==> config.mk <==
export PLATFORM = ihp-sg13g2
export DESIGN_NAME = port_arbiter_flat
export DESIGN_NICKNAME = d
export VERILOG_FILES = /design/src/rtl/port_arbiter_if.sv /design/src/rtl/port_arbiter.sv /design/src/flat_wrapper.sv
export SDC_FILE = /design/constraint.sdc
export NUM_CORES = 1
export LEC_CHECK = 0
export ABC_AREA = 0
export BUFFER_PORTS_ARGS = -buffer_cell sg13g2_buf_4
export CORE_MARGIN = 30
export CORE_UTILIZATION = 35
export CTS_CLUSTER_DIAMETER = 80
export CTS_CLUSTER_SIZE = 4
export DETAILED_ROUTE_END_ITERATION = 10
export MAX_ROUTING_LAYER = Metal4
export PLACE_DENSITY = 0.58
export SYNTH_ARGS = -nofsm -noshare
export SYNTH_HDL_FRONTEND = slang
export SYNTH_SLANG_ARGS = --single-unit
==> constraint.sdc <==
create_clock -name clk -period 3 [get_ports clk]
set_clock_uncertainty 0.1 [all_clocks]
set_input_delay 0.9 -clock clk [delete_from_list [all_inputs] [get_ports clk]]
set_output_delay 0.9 -clock clk [all_outputs]
set_load 0.02 [all_outputs]
==> src/rtl/port_arbiter_if.sv <==
// rtl/port_arbiter_if.sv - request/flit/grant bundle between input ports, arbiter and tx channel
interface port_arbiter_if #(
  parameter int N    = 5,
  parameter int SIZE = 8
);
  logic [N-1:0]      rx_req;
  logic [N-1:0]      rx_ack;
  logic [N*SIZE-1:0] rx_data;
  logic              tx_req;
  logic              tx_ack;
  logic [SIZE-1:0]   tx_data;
  logic [N-1:0]      grant;
  logic              busy;

  modport master (
    output rx_req, rx_data, tx_ack,
    input  rx_ack, tx_req, tx_data, grant, busy
  );

  modport slave (
    input  rx_req, rx_data, tx_ack,
    output rx_ack, tx_req, tx_data, grant, busy
  );
endinterface

==> src/rtl/port_arbiter.sv <==
// rtl/port_arbiter.sv - round-robin, packet-locked scheduler for one router output channel
module port_arbiter #(
  parameter int N            = 5,
  parameter int SIZE         = 8,
  parameter int LOCK_TIMEOUT = 0
) (
  input  logic           clk,
  input  logic           reset,
  port_arbiter_if.slave  bus
);
  localparam int PW = (N > 1) ? $clog2(N) : 1;
  localparam int CW = (LOCK_TIMEOUT > 1) ? $clog2(LOCK_TIMEOUT) : 1;
  localparam logic [PW-1:0] LAST_PORT = PW'(N - 1);
  localparam logic [CW-1:0] CNT_LAST  = CW'((LOCK_TIMEOUT > 0) ? LOCK_TIMEOUT - 1 : 0);

  typedef enum logic [1:0] {IDLE, SEND, LOCK} state_t;

  state_t          state, state_d;
  logic [PW-1:0]   ptr, ptr_d;
  logic [PW-1:0]   win, win_d;
  logic [CW-1:0]   cnt, cnt_d;
  logic [SIZE-1:0] data_q, data_d;
  logic            treq_q, treq_d;
  logic [N-1:0]    ack_q, ack_d;
  logic [N-1:0]    grant_q, grant_d;
  logic            busy_q, busy_d;
  logic [PW-1:0]   pick;
  logic            found;
  logic [PW-1:0]   win_next;

  // Scan from the highest offset down so the lowest offset from ptr is the last write and wins.
  always_comb begin
    pick  = ptr;
    found = 1'b0;
    for (int k = N - 1; k >= 0; k--) begin
      int t;
      t = int'(ptr) + k;
      if (t >= N) t = t - N;
      if (bus.rx_req[t]) begin
        pick  = PW'(t);
        found = 1'b1;
      end
    end
  end

  assign win_next = (win == LAST_PORT) ? '0 : win + 1'b1;

  always_comb begin
    state_d = state;
    ptr_d   = ptr;
    win_d   = win;
    cnt_d   = cnt;
    data_d  = data_q;
    treq_d  = treq_q;
    ack_d   = '0;
    grant_d = grant_q;
    case (state)
      IDLE: begin
        if (found) begin
          win_d       = pick;
          data_d      = bus.rx_data[int'(pick)*SIZE +: SIZE];
          treq_d      = 1'b1;
          ack_d[pick] = 1'b1;
          grant_d     = '0;
          grant_d[pick] = 1'b1;
          state_d     = SEND;
        end
      end
      SEND: begin
        if (bus.tx_ack) begin
          treq_d = 1'b0;
          if (data_q[SIZE-1]) begin
            ptr_d   = win_next;
            grant_d = '0;
            state_d = IDLE;
          end else begin
            cnt_d   = '0;
            state_d = LOCK;
          end
        end
      end
      LOCK: begin
        if (bus.rx_req[win]) begin
          data_d     = bus.rx_data[int'(win)*SIZE +: SIZE];
          treq_d     = 1'b1;
          ack_d[win] = 1'b1;
          state_d    = SEND;
        end else if (LOCK_TIMEOUT > 0) begin
          // Truncated packet: give the channel back rather than stall everyone behind it.
          if (cnt == CNT_LAST) begin
            ptr_d   = win_next;
            grant_d = '0;
            state_d = IDLE;
          end else begin
            cnt_d = cnt + 1'b1;
          end
        end
      end
      default: state_d = IDLE;
    endcase
    busy_d = (state_d != IDLE);
  end

  always_ff @(posedge clk or posedge reset) begin
    if (reset) state <= IDLE;
    else       state <= state_d;
  end

  always_ff @(posedge clk or posedge reset) begin
    if (reset) begin
      ptr     <= '0;
      win     <= '0;
      cnt     <= '0;
      data_q  <= '0;
      treq_q  <= 1'b0;
      ack_q   <= '0;
      grant_q <= '0;
      busy_q  <= 1'b0;
    end else begin
      ptr     <= ptr_d;
      win     <= win_d;
      cnt     <= cnt_d;
      data_q  <= data_d;
      treq_q  <= treq_d;
      ack_q   <= ack_d;
      grant_q <= grant_d;
      busy_q  <= busy_d;
    end
  end

  assign bus.tx_data = data_q;
  assign bus.tx_req  = treq_q;
  assign bus.rx_ack  = ack_q;
  assign bus.grant   = grant_q;
  assign bus.busy    = busy_q;
endmodule

==> src/flat_wrapper.sv <==
// flat-port wrapper written by rule: the top's interface ports become plain ports
module port_arbiter_flat 
#(
  parameter int N            = 5,
  parameter int SIZE         = 8,
  parameter int LOCK_TIMEOUT = 0
)
  (clk, reset, bus_rx_req, bus_rx_data, bus_tx_ack, bus_rx_ack, bus_tx_req, bus_tx_data, bus_grant, bus_busy);
  port_arbiter_if #(.N(N), .SIZE(SIZE)) bus_i ();
  input  logic clk;
  input  logic reset;
  input wire logic [$bits(bus_i.rx_req)-1:0] bus_rx_req;
  input wire logic [$bits(bus_i.rx_data)-1:0] bus_rx_data;
  input wire logic [$bits(bus_i.tx_ack)-1:0] bus_tx_ack;
  output wire logic [$bits(bus_i.rx_ack)-1:0] bus_rx_ack;
  output wire logic [$bits(bus_i.tx_req)-1:0] bus_tx_req;
  output wire logic [$bits(bus_i.tx_data)-1:0] bus_tx_data;
  output wire logic [$bits(bus_i.grant)-1:0] bus_grant;
  output wire logic [$bits(bus_i.busy)-1:0] bus_busy;
  assign bus_i.rx_req = bus_rx_req;
  assign bus_i.rx_data = bus_rx_data;
  assign bus_i.tx_ack = bus_tx_ack;
  assign bus_rx_ack = bus_i.rx_ack;
  assign bus_tx_req = bus_i.tx_req;
  assign bus_tx_data = bus_i.tx_data;
  assign bus_grant = bus_i.grant;
  assign bus_busy = bus_i.busy;
  port_arbiter #(.N(N), .SIZE(SIZE), .LOCK_TIMEOUT(LOCK_TIMEOUT)) u_core (.clk(clk), .reset(reset), .bus(bus_i));
endmodule
==> results by group, run 1 <==
Setup path
  • Levels on crit path: 12
  • Worst Path Required: 2970 ps
  • Crit-path cells: buf_4 > buf_1 > mux2_1 > a22oi_1 > and4_1 > a21o_1 > a221oi_1 > a22oi_1 > buf_1 > mux2_1 > a221oi_1 > a221oi_1
  • Crit path max-delay family: compound AO/OA/AOI/OAI gates
  • Worst Setup Start Kind: primary input
  • CP Data Arrival Time: roughly 2600 ps
  • Critical path endpoint category: flop
  • Worst r2r src: u_core.ptr[0]
  • Critical path class: primary input to flop
  • CP max FO: 6
  • Critical Path Slowest Stage Cell: and4_1
  • CP bufs+invs: 3
  • Max stage delay on crit path: approximately 230 ps
  • R2r setup slk: between 600 and 700 ps
  • Reg2reg end: u_core.bus.tx_data[0]
  • Reg2Reg Depth: 12
  • Crit-path most repeated cell: a221oi_1

Outcome
  • Status: complete, no violations

STA
  • Setup TNS: 0 ps
  • F_max: approximately 380 MHz
  • Slew @ Worst Pin: approximately 410 ps
  • Final min period: 2660 ps
  • Final worst-path cycle share: between 80% and 90%
  • Hold Vio Cnt, Final: 0
  • Final Max Tran Viols: 0
  • Slew Limit Headroom: between 80 and 90%
  • Number of max-fanout violations in the final report: 0
  • RSZ-0062 raised after global routing: false
  • Final setup violation count: 0

Cells and area
  • # fillers: ~820
  • Nets: between 400 and 500
  • Leading cell types in the layout, fill and taps excluded: 72 x buf_4, 37 x buf_1, 30 x a221oi_1
  • Share of cells above drive strength 1: around 22%
  • N_diodes: 0
  • Area Overhead vs Synth: 22.3%
  • Final Util: a little over two fifths
  • Leading cell type in the layout, fill and taps excluded: buf_4

Global route
  • All-Layer GR Usage: around 7.6%
  • Largest net degree at the start of global routing: 9
  • Gr ovfl total: 0
  • First-pass GRT wire length: a little under 20,000 um
  • Vias in the first global route: between 2,000 and 3,000
  • Antenna violations before repair: 0

Synth
  • Synthesized flop and latch total: 28
  • Register area share after synthesis: 29.5%
  • Synth Net Count: ~350
  • Mapped Area: between 0.004 and 0.005 sq mm
  • Mean Syn Cell Area: between 15 and 20 sq um
  • Leading area contributor after synthesis: dfrbpq_1
  • Synth top area cells: dfrbpq_1 30%, a221oi_1 9.4%, mux2_1 9.0%, mux4_1 7.4%, o21ai_1 5.1%
  • Syn Inst Count: between 300 and 400
  • Yosys warns: 1
  • Post-synth top area share: approximately 30%
  • Post-synth cell types: 35

Power
  • Pwr Density: approximately 500 mW/mm^2
  • VDD IR max: between 0.004 and 0.005 V
  • Leakage Power: ~500 nW
  • Tot Pwr: between 2 and 3 mW

Clocking
  • TritonCTS clock tree: built
  • Post-cts resize count: 0
  • CTS Buffer Depth: 2
  • H-tree Lvls: 2
  • Reg clk slew, reported paths: ~50 ps
  • CTS Sinks: 28
  • Postcts setup bufs: 0
  • Clock latency on the worst-skew pair: around 200 ps
  • CTS root buf: buf_4
  • TritonCTS buffer count: 5
  • Post-CTS Hold Buffers: 0

Routing
  • DR WL Metal4: approximately 280 um
  • Vias per cell: around 7
  • DR top layer: Metal4
  • Routed Antenna Nets: 0
  • # DRC: 0
  • DRT iter0 DRCs: between 150 and 200
  • DR WL Metal3: 5460 um
  • Routed WL per cell: around 33 um
  • Drt first pass iters: 4
  • Wire length on Metal2: 7090 um
  • Drt total wl: around 13,000 um
  • Routed vias: ~2,700

Hold path
  • Hold wc startpoint: u_core.bus.grant[1]
  • Worst hold path endpoint: u_core.bus.grant[1]
  • Cells on Worst Hold Path: 2
  • Type of the tightest min-delay check: flop to flop

Job
  • MaxCap Viol Count: 0

Place
  • DPL Wire Length: about 11,000 um
  • Gpl congestion: roughly 0.64
  • Port bufs: 67

Floorplan
  • Top Ports: 68
  • TAP cells: 0
  • Initial core utilization: between 30% and 40%
  • Die Y-Extent: approximately 180 um
  • Site Rows: 30
  • Chip width: 175 um
  • Total Die Area: 0.0307 sq mm
  • Core footprint: 0.0130 sq mm
## worst min-delay path, delay by kind of cell (launching register included)
family	cells	cell delay, ps
and+or+nand+nor	1	40
DFF	1	180
AOI/OAI and AO/OA	1	40
## per-stage QoR
step                worst slack, ps  area (sq um)  hold WS, ps  cells
global route                    199          5680          217    391
floorplan                       543          4640          222    306
global placement                227          5610          180    386
detailed placement              159          5610          180    386
CTS                             373          5680          194    391
finish                          343          5680          187    391
## kinds of logic (layout without fill, tap and decap cells)
family	Yosys count	count (layout)	synth area share, %
AO/OA/AOI/OAI	90	90	22.5
XOR/XNOR	2	2	0.625
flip-flops	28	28	29.5
buffers and inverters	36	121	7.93
multiplexers	33	33	16.8
AND/OR/NAND/NOR	117	117	22.6
## sequential cells by signal, summed over array words and instances, names as in the netlist
name                count
u_core.bus.tx_data      8
u_core.bus.busy         1
u_core.bus.tx_req       1
u_core.state            2
u_core.win              3
u_core.bus.grant        5
u_core.bus.rx_ack       5
u_core.ptr              3
## worst max-delay path by stage
stage	startpoint	to	slack [ps]
final	bus_rx_req[1]	u_core.bus.tx_data[0]	340
after global routing	bus_rx_req[4]	u_core.bus.tx_data[0]	200
after CTS	bus_rx_req[1]	u_core.bus.tx_data[0]	370
after detailed placement	bus_rx_req[1]	u_core.bus.tx_data[0]	160
after global placement	bus_rx_req[1]	u_core.bus.tx_data[0]	230
after floorplan	bus_rx_req[0]	u_core.bus.tx_data[1]	540
## synth_stat cells
cell type	count
a221oi_1	30
dfrbpq_1	28
nand2_1	26
o21ai_1	26
mux2_1	23
nor2_1	22
a22oi_1	12
nor2b_1	12
a21oi_1	11
buf_1	10
a21o_1	9
inv_1	9
mux4_1	9
nand2b_1	9
nor3_1	8
buf_2	7
nand3_1	7
and2_1	6
or2_1	6
and3_1	5
buf_8	5
buf_4	4
nor2b_2	4
and4_1	3
a21oi_2	2
nand3b_1	2
or3_1	2
xor2_1	2
inv_2	1
mux2_2	1
nand2_2	1
nand4_1	1
nor2_2	1
nor4_1	1
or3_2	1
## final cells by class
type	instances	area (sq um)	share of cell area [%]
Multi-Input combinational cell	242	2900	51.2
Clock buffer	5	72.6	1.28
Sequential cell	28	1370	24.2
Timing Repair Buffer	106	1270	22.4
Inverter	10	56.2	0.990
## power by group
| part | switching (mW) | internal, mW |
|---|---|---|
| registers | 0.0892 | 0.756 |
| clock network | 0.0735 | 0.0617 |
| logic | 1.01 | 0.871 |
## per-layer routing
metal,vias up,GRT usage [%]
Metal4,0,0
Metal5,-,-
Metal3,63,8.43
Metal2,1274,14.2
Metal1,1348,-
(Power assumes the default switching activity.)
==> run 2, diff against run 1 <==
==> constraint.sdc (replaced) <==
create_clock -name clk -period 2.7 [get_ports clk]
set_clock_uncertainty 0.1 [all_clocks]
set_input_delay 0.81 -clock clk [delete_from_list [all_inputs] [get_ports clk]]
set_output_delay 0.81 -clock clk [all_outputs]
set_load 0.02 [all_outputs]
==> run 2 against run 1 <==
Critical endpoint is now u_core.bus.tx_data[5]; power grew 13%; first-iteration DRC count decreased by 12%; design area grew 0.77%; critical path depth did not move; sequential power increased by 11%; critical path type unchanged; die area did not move; highest routed layer unchanged; combinational power increased by 13%.
==> results by group, run 2 (same netlist as run 1, synthesis figures left out) <==
Outcome
  • Status: complete, no violations

Place
  • Area after DPL: 0.00565 sq mm (+0.78%)
  • DPL Wire Length: 10,700 um (-1.5%)
  • Gpl congestion: 0.646 (+0.40%)
  • Port bufs: 67 (unchanged)

Clocking
  • TritonCTS clock tree: built
  • Post-CTS Hold Buffers: 0 (unchanged)
  • H-tree Lvls: 2 (unchanged)
  • CTS Sinks: 28 (unchanged)
  • CTS root buf: buf_4
  • CTS Buffer Depth: 2 (unchanged)
  • TritonCTS buffer count: 5 (unchanged)
  • Reg clk slew, reported paths: 50 ps (about the same)
  • Postcts setup bufs: 0 (unchanged)
  • Post-cts resize count: 0 (unchanged)
  • Clock latency on the worst-skew pair: 200 ps (about the same)

Cells and area
  • Area Overhead vs Synth: 23.2%
  • Final Util: 44.0% (+0.33 points)
  • Finished Cell Area: 0.00572 sq mm (+0.77%)
  • Nets: 445 (+0.91%)
  • Share of cells above drive strength 1: 22.8% (+1.0 points)
  • # fillers: 805 (-1.6%)
  • N_diodes: 0 (unchanged)
  • Leading cell type in the layout, fill and taps excluded: buf_4
  • Leading cell types in the layout, fill and taps excluded: 73 x buf_4, 36 x buf_1, 30 x a221oi_1
  • Max FFs per register: 8 (unchanged)

Setup path
  • Reg2Reg Depth: 13 (+1)
  • CP max FO: 8 (+2)
  • Worst Setup Start Kind: primary input
  • Critical Path Slowest Stage Cell: a221oi_1
  • Worst r2r src: u_core.ptr[0]
  • CP Data Arrival Time: 2450 ps (-170 ps)
  • Levels on crit path: 12 (unchanged)
  • Crit-path cells: buf_4 > buf_1 > a21o_1 > a221oi_1 > a21o_1 > a221oi_1 > a22oi_1 > buf_1 > buf_1 > mux2_1 > nand2_1 > a221oi_1
  • Reg2reg end: u_core.bus.tx_data[5]
  • Critical path class: primary input to flop
  • Crit path max-delay family: compound AO/OA/AOI/OAI gates
  • Critical path endpoint category: flop
  • R2r setup slk: 360 ps (-270 ps)
  • CP bufs+invs: 4 (+1)
  • Worst Path Required: 2630 ps (-340 ps)
  • Max stage delay on crit path: 200 ps (-30 ps)

Floorplan
  • Initial core utilization: 35.7% (unchanged)
  • Total Die Area: 0.0307 sq mm (unchanged)
  • Chip width: 175 um (unchanged)
  • Core footprint: 0.0130 sq mm (unchanged)
  • Site Rows: 30 (unchanged)
  • Top Ports: 68 (unchanged)
  • Die Y-Extent: 175 um (unchanged)
  • TAP cells: 0 (unchanged)

STA
  • Final Max Tran Viols: 0 (unchanged)
  • RSZ-0062 raised after global routing: false
  • Final worst-path cycle share: between 90% and 100%
  • Number of max-fanout violations in the final report: 0 (unchanged)
  • Final setup violation count: 0 (unchanged)
  • F_max: a little under 400 MHz
  • Slew @ Worst Pin: 412 ps (+0.535 ps)
  • Final min period: ~2500 ps
  • Hold Vio Cnt, Final: 0 (unchanged)
  • Min Hold Slack: 194 ps (+7.74 ps)
  • Slew Limit Headroom: 83.5% (about the same)

Global route
  • Gr ovfl total: 0 (unchanged)
  • Vias in the first global route: 2,817 (+1.2%)
  • Antenna violations before repair: 0 (unchanged)
  • First-pass GRT wire length: 19,500 um (+0.14%)
  • All-Layer GR Usage: 7.62% (unchanged)
  • Largest net degree at the start of global routing: 9 (unchanged)

Power
  • Pwr Density: 563 mW/mm^2 (+12%)
  • VDD IR max: 0.00596 V (+34%)
  • Leakage Power: 488 nW (about the same)

Routing
  • DR top layer: Metal4
  • Drt first pass iters: 4 (unchanged)
  • # DRC: 0 (unchanged)
  • Routed Antenna Nets: 0 (unchanged)
  • Wire length on Metal2: 6640 um (-6.3%)
  • Drt total wl: 12,600 um (-1.7%)
  • DR WL Metal4: 490 um (+73%)
  • DRT iter0 DRCs: 141 (-12%)
  • Vias per cell: 6.95 (+1.3%)
  • Routed WL per cell: 31.9 um (-2.7%)
  • DR WL Metal3: 5490 um (+0.55%)
  • Routed vias: 2,747 (+2.3%)

Hold path
  • Cells on Worst Hold Path: 2 (unchanged)
  • Type of the tightest min-delay check: flop to flop
  • Worst hold path endpoint: u_core.bus.grant[1]
  • Hold wc startpoint: u_core.bus.grant[1]

Job
  • MaxCap Viol Count: 0 (unchanged)
[run 2: report_power, final]
part / internal, mW / switching, mW
Sequential: 0.839 / 0.0987
Combinational: 1.01 / 1.12
Clock: 0.0686 / 0.0858
[run 2: how the worst max path moves through the flow]
stage	from	endpoint
detailed placement	bus_rx_req[3]	u_core.bus.tx_data[5]
CTS	bus_rx_req[3]	u_core.bus.tx_data[5]
finish	bus_rx_req[3]	u_core.bus.tx_data[5]
global route	bus_rx_req[3]	u_core.bus.rx_ack[0]
global placement	bus_rx_req[3]	u_core.bus.tx_data[5]
floorplan	bus_rx_req[0]	u_core.bus.tx_data[1]
[run 2: cell type report]
cell class,instances,area (sq um),share of cell area [%]
inverters,10,56.2,0.983
multi-input cells,242,2900,50.8
clock buffers,5,72.6,1.27
flip-flops and latches,28,1370,24.0
repair buffers,110,1320,23.0
[run 2: worst reg2reg max path: cells and delay by family, from the launching register on]
| kind | cells | stage delay (ps) |
|---|---|---|
| compound gates | 6 | 810 |
| flops | 1 | 270 |
| buf+inv | 4 | 720 |
| simple gates | 2 | 130 |
| mux | 1 | 150 |
[run 2: layer usage]
| metal | up-vias | global-route usage [%] |
|---|---|---|
| Metal2 | 1297 | 13.9 |
| Metal4 | 0 | 0 |
| Metal1 | 1354 | - |
| Metal3 | 96 | 8.67 |
| Metal5 | - | - |
[run 2: per-stage QoR]
stage / setup TNS [ps] / cells / setup WS, ps / power [mW]
after floorplan: 0 / 306 / 333 / 2.51
after global placement: -9.19 / 390 / -9.19 / 3.08
after detailed placement: -3.43 / 390 / -3.43 / 3.06
after CTS: 0 / 395 / 234 / 3.22
after global routing: 0 / 395 / 103 / 3.45
final: 0 / 395 / 179 / 3.22
